===== src/rtl/char_tx_uart.sv =====
// char_tx_uart: FIFO-buffered 8N1 UART transmitter for the character port.
// CPU stores land in a circular FIFO; a four-state serialiser pops one byte
// at a time from IDLE and shifts it out LSB first. Status flags are
// registered alongside the FIFO count so they always agree with it.
module char_tx_uart #(
  parameter int DEPTH        = 16,
  parameter int CLKS_PER_BIT = 16
) (
  input  logic       clk,
  input  logic       reset,
  input  logic       wr_en,
  input  logic [7:0] wr_data,
  output logic       tx,
  output logic       full,
  output logic       empty,
  output logic       tx_busy,
  output logic       overflow
);

  localparam int AW = $clog2(DEPTH);
  localparam int CW = AW + 1;
  localparam int BW = (CLKS_PER_BIT > 1) ? $clog2(CLKS_PER_BIT) : 1;
  localparam logic [CW-1:0] DEPTH_C   = CW'(DEPTH);
  localparam logic [BW-1:0] BAUD_LAST = BW'(CLKS_PER_BIT - 1);

  typedef enum logic [1:0] {
    S_IDLE,
    S_START,
    S_DATA,
    S_STOP
  } state_t;

  logic [7:0]    r_mem [DEPTH];
  logic [AW-1:0] r_wr_ptr;
  logic [AW-1:0] r_rd_ptr;
  logic [CW-1:0] r_count;
  logic [CW-1:0] w_count_next;
  logic          r_full;
  logic          r_empty;
  logic          r_overflow;

  state_t        r_state;
  state_t        w_state_next;
  logic [BW-1:0] r_baud;
  logic [2:0]    r_bit_idx;
  logic [7:0]    r_shift;
  logic          r_tx;
  logic          w_tx_next;

  logic          w_pop;
  logic          w_push;
  logic          w_drop;
  logic          w_baud_done;

  // A pop only happens from IDLE with data already counted, so a byte
  // written into an empty FIFO is never popped in the same cycle.
  assign w_pop       = (r_state == S_IDLE) && (r_count != '0);
  assign w_push      = wr_en && (!r_full || w_pop);
  assign w_drop      = wr_en && r_full && !w_pop;
  assign w_baud_done = (r_baud == BAUD_LAST);

  // Next FIFO occupancy from this cycle's push/pop pair.
  always_comb begin
    // NOTE: every always_comb output gets a default first so no path leaves it unassigned (no latch).
    w_count_next = r_count;
    case ({w_push, w_pop})
      2'b10:   w_count_next = r_count + CW'(1);
      2'b01:   w_count_next = r_count - CW'(1);
      default: w_count_next = r_count;
    endcase
  end

  // FIFO storage array; written only on an accepted push.
  // NOTE: the array is not reset; entries are only read behind a nonzero count.
  always_ff @(posedge clk) begin
    if (w_push) r_mem[r_wr_ptr] <= wr_data;
  end

  // FIFO pointers, count, registered flags and sticky overflow.
  always_ff @(posedge clk) begin
    // NOTE: sequential state uses non-blocking assignments so all registers update together.
    if (reset) begin
      r_wr_ptr   <= '0;
      r_rd_ptr   <= '0;
      r_count    <= '0;
      r_full     <= 1'b0;
      r_empty    <= 1'b1;
      r_overflow <= 1'b0;
    end else begin
      if (w_push) r_wr_ptr <= r_wr_ptr + AW'(1);
      if (w_pop)  r_rd_ptr <= r_rd_ptr + AW'(1);
      r_count <= w_count_next;
      r_full  <= (w_count_next == DEPTH_C);
      r_empty <= (w_count_next == '0);
      if (w_drop) r_overflow <= 1'b1;
    end
  end

  // Serialiser state register.
  always_ff @(posedge clk) begin
    if (reset) r_state <= S_IDLE;
    else       r_state <= w_state_next;
  end

  // Serialiser next-state and line level for the current state.
  always_comb begin
    w_state_next = r_state;
    w_tx_next    = 1'b1;
    case (r_state)
      S_IDLE: begin
        if (w_pop) w_state_next = S_START;
      end
      S_START: begin
        w_tx_next = 1'b0;
        if (w_baud_done) w_state_next = S_DATA;
      end
      S_DATA: begin
        w_tx_next = r_shift[0];
        if (w_baud_done && (r_bit_idx == 3'd7)) w_state_next = S_STOP;
      end
      S_STOP: begin
        if (w_baud_done) w_state_next = S_IDLE;
      end
      default: w_state_next = S_IDLE;
    endcase
  end

  // Baud counter, bit index, shift register and registered tx line.
  always_ff @(posedge clk) begin
    if (reset) begin
      r_baud    <= '0;
      r_bit_idx <= '0;
      r_shift   <= '0;
      r_tx      <= 1'b1;
    end else begin
      r_tx <= w_tx_next;
      if (r_state == S_IDLE) begin
        r_baud    <= '0;
        r_bit_idx <= '0;
        if (w_pop) r_shift <= r_mem[r_rd_ptr];
      end else if (w_baud_done) begin
        r_baud <= '0;
        if (r_state == S_DATA) begin
          r_shift   <= r_shift >> 1;
          r_bit_idx <= r_bit_idx + 3'd1;
        end
      end else begin
        r_baud <= r_baud + BW'(1);
      end
    end
  end

  assign tx       = r_tx;
  assign full     = r_full;
  assign empty    = r_empty;
  assign overflow = r_overflow;
  assign tx_busy  = (r_state != S_IDLE);

endmodule


===== config.mk =====
export PLATFORM = asap7
export DESIGN_NAME = char_tx_uart
export DESIGN_NICKNAME = d
export VERILOG_FILES = /design/src/rtl/char_tx_uart.sv
export SDC_FILE = /design/constraint.sdc
export NUM_CORES = 1
export LEC_CHECK = 0
export BUFFER_PORTS_ARGS = -buffer_cell BUFx4_ASAP7_75t_R
export CAP_MARGIN = 5
export CORE_ASPECT_RATIO = 0.75
export CORE_MARGIN = 1.5
export CORE_UTILIZATION = 55
export CORNER = WC
export CTS_BUF_LIST = BUFx8_ASAP7_75t_R
export DETAILED_ROUTE_END_ITERATION = 8
export PLACE_DENSITY_LB_ADDON = 0.3
export SYNTH_ARGS = -nofsm -noshare
export SYNTH_HDL_FRONTEND = slang
export SYNTH_SLANG_ARGS = --single-unit

===== constraint.sdc =====
# times in ps, capacitances in fF
create_clock -name clk -period 1200 [get_ports clk]
set_clock_uncertainty 20 [all_clocks]
set_input_delay 60 -clock clk [delete_from_list [all_inputs] [get_ports clk]]
set_output_delay 60 -clock clk [all_outputs]
set_load 10 [all_outputs]

==> results of run 1 <==
-- power breakdown --
| part | leakage [nW] | switching [W] | internal (W) |
|---|---|---|---|
| Sequential | 522 | 0.0000269 | 0.000175 |
| Combinational | 686 | 0.0000641 | 0.0000839 |
| Clock | 75.9 | 0.0000448 | 0.0000464 |
-- flip-flops by register name (all words and copies together), names as in the netlist, 2 cells and up, named ones only --
name / cells
r_mem: 128
r_rd_ptr: 4
r_count: 5
r_bit_idx: 3
r_shift: 8
r_baud: 4
r_state: 2
r_wr_ptr: 4
-- timing repair --
action                     CTS  global route
hold endpoints to repair     6             0
hold buffers                 2             0
setup buffers                0             0
setup endpoints to repair    0             0
-- through the flow --
stage	total power, W	instance area, sq um	setup slack (ps)	util [%]	hold WS, ps
global placement	0.000352	111	574	55.0	58.1
CTS	0.000443	115	556	57.2	1.53
global route	0.000456	115	520	57.2	0.169
detailed placement	0.000354	111	562	55.0	59.3
floorplan	0.000345	114	629	-	52.7
finish	0.000443	115	543	57.2	4.24
-- logic make-up after synthesis --
logic type,after synthesis,synth area share [%]
and+or+nand+nor,291,23.4
AOI/OAI and AO/OA,240,22.4
buffers and inverters,171,10.3
DFF,166,42.5
xor gates and xnor gates,9,1.27
adders and majority gates,1,0.179
-- cells in the final DEF, fill, tap and decap left out, types with 4 or more instances in the layout --
master | Yosys | routed
INVx1 | 95 | 99
OR3x1 | 23 | 23
AND2x2 | 10 | 10
OA21x2 | 85 | 85
OA33x2 | 14 | 14
AO21x1 | 58 | 58
DFFHQNx1 | 166 | 164
BUFx2 | 45 | 4
BUFx4 | 0 | 15
AND3x1 | 17 | 17
OA211x2 | 67 | 67
OR4x1 | 5 | 5
NAND2x1 | 167 | 167
OR2x2 | 5 | 5
OAI21x1 | 6 | 6
AND5x2 | 5 | 5
NOR2x1 | 55 | 55
BUFx8 | 0 | 20
XNOR2x2 | 6 | 6
AO32x1 | 7 | 7
-- worst max-delay path, stage by stage, from the launching register on --
cell and delay, ps:
DFFHQNx3 208, BUFx3 159, NAND2x1 33, OA211x2 65
OA33x2 58, AO21x1 33, AO32x1 44
-- final cells by class --
cell class | count | share of cell area [%]
clock buffers | 20 | 3.04
clock inverters | 12 | 0.658
inverters | 95 | 3.61
multi-input cells | 541 | 46.7
flip-flops and latches | 166 | 42.1
well taps | 90 | 2.28
repair buffers | 20 | 1.66
-- worst max-delay path by stage --
stage | start | endpoint | slack, ps
2_1_floorplan | r_count[2]$_SDFF_PP0_ | full$_SDFF_PP0_ | 629
3_3_place_gp | flip-flop | r_shift[2]$_SDFFE_PP0P_ | 574
3_5_place_dp | flip-flop | r_shift[3]$_SDFFE_PP0P_ | 562
4_1_cts | flip-flop | r_shift[3]$_SDFFE_PP0P_ | 556
5_1_grt | flip-flop | r_shift[3]$_SDFFE_PP0P_ | 520
6_report | flip-flop | r_shift[3]$_SDFFE_PP0P_ | 543
-- routing by layer --
| layer | track usage (%) | vias to the layer above | part of all wire (%) |
|---|---|---|---|
| M2 | 19.6 | 3923 | 43 |
| M5 | 1.88 | 0 | 2.0 |
| M7 | 0 | - | 0 |
| M3 | 15.5 | 318 | 48 |
| M1 | - | 2838 | - |
| M6 | 0 | 0 | 0 |
| M4 | 2.11 | 51 | 7.0 |
==> flow_metrics.tcl, run 1 <==
set metrics [dict create \
    synth_cells 878 \
    wl_per_cell_um 2.10 \
    fp.dieW_um 19.6 \
    vdd_drop_max_v 0.00192 \
    drv_cap 0 \
    overflow 0 \
    grt_pass1_vias 6567 \
    drc 0 \
    syn_area_per_cell_sq_um 0.130 \
    hold_class "input port to flip-flop" \
    fin_setup_tns_ps 0 \
    wl_m4_um 138 \
    synth.area.top_cells "DFFHQNx1 42%, NAND2x1 13%, OA21x2 7.6%" \
    yosysSeqAreaShare_pct 42.5 \
    synth.cell_area_sq_um 114 \
    drtIter0Drc 172 \
    clockBufferDepth 2 \
    numCtsBuffers 17 \
    layout-drive-gt1-share_pct 28.8 \
    ys_warn_count 1 \
    synth.top_cell.area_share_pct 42.5 \
    hold_path_depth 3 \
    path_max_fanout 59 \
    core_area_sq_um 201 \
    h-tree-depth 4 \
    min_period_over_period_pct 54.8 \
    reg2reg_setup_slack_ps 543 \
    cts_resized 0 \
    cp-start-kind "flip-flop" \
    rr_endpoint "r_shift[3]$_SDFFE_PP0P_" \
    slew_viol_final 0 \
    min_to "r_count[3]$_SDFF_PP0_" \
    start_util_pct 56.6 \
    synth_cell_types 29 \
    synth_common_cells "167 x NAND2x1, 166 x DFFHQNx1, 95 x INVx1" \
    yosysTopAreaCell "DFFHQNx1" \
    ios 16 \
    drt_wl_total_mm 1.98 \
    ys_ff_latch 166 \
    syn_nets 890 \
    dr.pass1.iters 4 \
    layout.nets 853 \
    multi_input_area_sq_um 53.8 \
    end_kind "flip-flop" \
    detail-route-antenna-nets 0 \
    io_buffer_count 15 \
    slew_headroom_pct 14.2 \
    grt_max_degree 60 \
    instances_no_fill 944 \
    die_h_um 15.5 \
    clk_transition_reported_paths_ps 26 \
    wl_m3_um 943 \
    leakagePower_nw 1280 \
    die_area_sq_um 304 \
    synthArstFlopShare_pct 0 \
    num_vias 7130 \
    via_per_inst 7.55 \
    setup_viol 0 \
    yosysMostFrequentCell "NAND2x1" \
    grtUsageTotal_pct 8.03 \
    synthFlopType "DFFHQNx1" \
    finalHoldViolCount 0 \
    cp.required_ps 1264 \
    clk_latency_ps 92 \
    syn2layout_area_growth_pct 1.06 \
    critical_path_class "flip-flop to flip-flop" \
    powerDensity_nw_per_um2 3840 \
    status "finished clean" \
    antenna_cells 0 \
    nFillCells 994 \
    gp_congestion 0.582 \
    fmax_ghz 1.52 \
    cts_tree "built" \
    period_needed_ps 657 \
    grt_pass1_wl_mm 3.19 \
    arrival_ps 722 \
    root_buffer "BUFx8" \
    dpl.cell_count 910 \
    row_count 45 \
    worstRegToRegCells 6 \
    regArea_sq_um 48.4 \
    cts.sinks 166 \
    worstHoldStart "reset" \
    rsz0062_at_grt "no" \
    tightest_slew_ps 275 \
    hpwl_mm 1.34 \
    wl_m2_um 858 \
]
Note: power is estimated with default switching activity, not from simulation.
==> inputs of run 2 (changes only) <==
clock period = 538 ps   (was 1200 ps; I/O delays follow)
==> run 2 against run 1 <==
  * Sequential share of layout area is 1.2 points lower
  * Count of clock-buffer cells in the layout is 2 lower
  * Sequential power up 110%
  * Via count is 3.4% higher
  * Setup slack got worse by 530 ps
  * Maximum frequency increased by 26%
  * Hold slack improved by 3.4 ps
  * Largest power group unchanged
  * Highest routed layer unchanged
==> flow_metrics.tcl, run 2 (synthesis results as in run 1) <==
set metrics [dict create \
    drt_wl_total_mm 2.09 \
    reg2reg_setup_slack_ps 14 \
    hold_class "input port to flip-flop" \
    die_area_sq_um 304 \
    h-tree-depth 4 \
    clk_latency_ps 93 \
    rr_endpoint "full$_SDFF_PP0_" \
    setup.worst_path.start "r_count[0]$_SDFF_PP0_" \
    path_max_fanout 6 \
    worstRegToRegCells 11 \
    critical_path_class "flip-flop to flip-flop" \
    reg.largest.list "r_mem (128), r_shift (8), r_count (5)" \
    syn2layout_area_growth_pct 4.02 \
    overflow 0 \
    powerDensity_nw_per_um2 8500 \
    antenna_cells 0 \
    grt_pass1_wl_mm 3.34 \
    drc 0 \
    leakagePower_nw 1350 \
    io_buffer_count 15 \
    final_util_pct 58.9 \
    layout.nets 891 \
    worstSetupEndpoint "full$_SDFF_PP0_" \
    grt_max_degree 53 \
    grt_pass1_vias 6626 \
    tightest_slew_ps 298 \
    cts.sinks 166 \
    setup_viol 0 \
    period_needed_ps 524 \
    layout-drive-gt1-share_pct 32.3 \
    cts_tree "built" \
    root_buffer "BUFx8" \
    clockBufferDepth 2 \
    hpwl_mm 1.42 \
    row_count 45 \
    drtIter0Drc 236 \
    critical_path.reg2reg.startpoint "r_count[0]$_SDFF_PP0_" \
    detail-route-antenna-nets 0 \
    grtUsageTotal_pct 8.50 \
    vdd_drop_max_v 0.00605 \
    arrival_ps 581 \
    via_per_inst 7.51 \
    finalPower_w 0.00101 \
    dr.pass1.iters 4 \
    wl_per_cell_um 2.13 \
    core_area_sq_um 201 \
    fin_ws_ps 14.2 \
    fmax_ghz 1.91 \
    fin_setup_tns_ps 0 \
    status "finished clean" \
    fp.dieW_um 19.6 \
    start_util_pct 56.6 \
    drv_cap 0 \
    die_h_um 15.5 \
    slew_headroom_pct 6.79 \
    final_common_cell "NAND2x1" \
    ios 16 \
    numCtsBuffers 17 \
    num_vias 7370 \
    whs_ps 7.65 \
    top_register "r_mem" \
    largest_reg_flops 128 \
    finalHoldViolCount 0 \
    slew_viol_final 0 \
    cp.required_ps 595 \
    end_kind "flip-flop" \
    mostFrequentLayoutCells "167 x NAND2x1, 164 x DFFHQNx1, 95 x INVx1, 85 x OA21x2, 67 x OA211x2" \
    clk_transition_reported_paths_ps 27 \
    cp-start-kind "flip-flop" \
    min_period_over_period_pct 97.4 \
    gp_congestion 0.567 \
    post-place-ws_ps 8.73 \
]
run 2: routing by layer:
| layer | wire length, um | vias to the layer above | GRT usage [%] |
|---|---|---|---|
| M7 | 0 | - | 0 |
| M6 | 0 | 0 | 0 |
| M5 | 29 | 0 | 1.68 |
| M4 | 265 | 29 | 3.17 |
| M3 | 927 | 409 | 15.1 |
| M2 | 871 | 4018 | 21.7 |
| M1 | - | 2914 | - |
run 2: timing repair:
item	4_1_cts	5_1_grt
endpoints found under the hold margin	135	0
resized for setup	0	1
setup buffers	0	1
hold buffers	11	0
setup endpoints to repair	0	1
run 2: stage by stage:
step / std cells / instance area [sq um]
CTS: 981 / 118
finish: 982 / 119
floorplan: 878 / 114
detailed placement: 938 / 113
global route: 982 / 119
global placement: 938 / 113
run 2: worst min-delay path by stage:
| stage | depth (start not counted) | startpoint | end |
|---|---|---|---|
| floorplan | 1 | wr_data[0] | r_mem[12][0]$_DFFE_PP_ |
| global placement | 2 | reset | overflow$_SDFFE_PP0P_ |
| detailed placement | 2 | reset | overflow$_SDFFE_PP0P_ |
| CTS | 4 | reset | r_count[3]$_SDFF_PP0_ |
| global route | 4 | reset | r_count[2]$_SDFF_PP0_ |
| finish | 4 | reset | r_count[3]$_SDFF_PP0_ |
run 2: cell type report:
cell class                 instances  area (sq um)
fill                             975          82.8
multi-input combinational        541          53.8
sequential                       166          48.4
timing repair buffer              58          4.93
inverter                          95          4.16
clock buffer                      18          3.15
tap                               90          2.62
clock inverter                    14          1.46
run 2: critical path: stages, from the launching register on:
cell	delay, ps
DFFHQNx1	87
AND5x2	77
OR3x1	34
INVx1	20
FAx1	43
BUFx3	43
AND3x1	36
INVx1	13
OA22x2	39
XNOR2x2	44
NOR2x1	20
AND2x2	32
run 2: power breakdown:
part | switching (W) | internal [W]
clock | 0.000109 | 0.0000991
combinational | 0.000169 | 0.000195
sequential | 0.0000438 | 0.000390
total | 0.000322 | 0.000685
==> inputs of run 3 (changes only) <==
CORE_ASPECT_RATIO = not set   (was 0.75)
==> run 3 against run 2 <==
  * Via count shrank 0.11%
  * Count of clock-buffer cells in the layout did not move
  * Die area down 0.29%
  * Global-route usage decreased by 0.13 points
  * Critical endpoint is now r_mem[5][5]$_DFFE_PP_
  * Largest power group unchanged
==> flow_metrics.tcl, run 3 (synthesis results as in run 1) <==
set metrics [dict create \
    grt_max_degree 74 \
    ios 16 \
    io_buffer_count 15 \
    tightest_slew_ps 252 \
    multi_input_area_sq_um 53.8 \
    wl_m2_um 832 \
    finalHoldViolCount 0 \
    cp-start-kind "flip-flop" \
    start_util_pct 56.5 \
    drc 0 \
    die_h_um 17.4 \
    overflow 0 \
    clk_latency_ps 91 \
    status "finished clean" \
    fin_setup_tns_ps 0 \
    largest_reg_flops 128 \
    row_count 52 \
    hold_class "input port to flip-flop" \
    slew_viol_final 0 \
    syn2layout_area_growth_pct 3.80 \
    fp.dieW_um 17.4 \
    num_vias 7362 \
    drv_cap 0 \
    drtIter0Drc 177 \
    m3_usage_pct 16.0 \
    slew_headroom_pct 21.1 \
    hpwl_mm 1.42 \
    clk_transition_reported_paths_ps 25 \
    min_period_over_period_pct 97.0 \
    antenna_cells 0 \
    cts_tree "built" \
    final_util_pct 58.7 \
    grtUsageTotal_pct 8.37 \
    m4_usage_pct 1.69 \
    root_buffer "BUFx8" \
    wl_per_cell_um 2.08 \
    clockBufferDepth 2 \
    instances_no_fill 994 \
    mostFrequentLayoutCells "167 x NAND2x1, 164 x DFFHQNx1, 97 x INVx1, 85 x OA21x2, 67 x OA211x2" \
    end_kind "flip-flop" \
    use_m2_pct 20.8 \
    dpl.cell_count 953 \
    layout.nets 892 \
    vdd_drop_max_v 0.00270 \
    regArea_sq_um 48.4 \
    arrival_ps 573 \
    period_needed_ps 522 \
    dr.pass1.iters 4 \
    core_area_sq_um 202 \
    leakagePower_nw 1340 \
    detail-route-antenna-nets 0 \
    via_per_inst 7.41 \
    reg.largest.list "r_mem (128), r_shift (8), r_count (5)" \
    powerDensity_nw_per_um2 8440 \
    grt_pass1_wl_mm 3.26 \
    wl_m4_um 201 \
    nFillCells 1027 \
    cts.sinks 166 \
    wl_m3_um 978 \
    final_common_cell "NAND2x1" \
    reg2reg_setup_slack_ps 16 \
    gp_congestion 0.578 \
    finalPower_w 0.000999 \
    rsz0062_at_grt "no" \
    grt_pass1_vias 6581 \
    path_max_fanout 16 \
    numCtsBuffers 17 \
    setup_viol 0 \
    cp.required_ps 589 \
    top_register "r_mem" \
    fmax_ghz 1.92 \
    grt.busiest_layer "M2" \
    die_area_sq_um 303 \
    h-tree-depth 4 \
    critical_path_class "flip-flop to flip-flop" \
    layout-drive-gt1-share_pct 31.9 \
    drt_wl_total_mm 2.07 \
]
## run 3: cell types whose count changed in the layout (fill, tap and decap cells not counted), sizes merged
cell	delta
CKINVDC	-1
BUF	+1
INV	-2
## run 3: critical path: stages, from the launching register on
cell	delay [ps]
DFFHQNx1	88
AND5x2	58
OA21x2	48
OR3x1	60
BUFx2	54
OR3x1	50
BUFx3	51
NAND2x1	29
OA21x2	35
## run 3: layer usage
layer	vias to the layer above	part of all wire (%)
M6	0	0
M2	4009	40
M1	2913	-
M7	-	0
M3	401	47
M4	39	9.7
M5	0	2.5
## run 3: layout make-up
cell class	instances	share of cell area (%)
clock inverter	11	0.653
timing repair buffer	59	4.19
tap	104	2.56
sequential	166	40.9
inverter	95	3.51
clock buffer	18	2.66
multi-input combinational	541	45.5
## run 3: worst paths after layout
| check | startpoint | to | cells after the start |
|---|---|---|---|
| setup / recovery | r_count[4]$_SDFF_PP0_ | r_mem[5][5]$_DFFE_PP_ | 8 |
| setup reg to reg | r_count[4]$_SDFF_PP0_ | r_mem[5][5]$_DFFE_PP_ | 8 |
| hold / removal | reset | overflow$_SDFFE_PP0P_ | 4 |
| hold reg to reg | overflow$_SDFFE_PP0P_ | overflow$_SDFFE_PP0P_ | 1 |
## run 3: through the flow
stage          area, sq um  setup WS, ps  hold slack [ps]
2_1_floorplan          114         -30.0             19.6
3_3_place_gp           114          22.9             44.3
3_5_place_dp           114          7.72             44.4
4_1_cts                118          5.27             2.17
5_1_grt                118          3.73            0.107
6_report               118          16.0             1.75
## run 3: where the power goes
group	internal, W	switching [W]	leakage [nW]
clock network	0.0000942	0.0000987	70.4
registers	0.000391	0.0000428	522
logic	0.000197	0.000175	745
## run 3: repair_timing
action                                 CTS  global route
hold buffers                            10             0
endpoints found under the hold margin  135             0
setup buffers                            0             2
setup endpoints to repair                0             3
gates resized for setup                  0             1
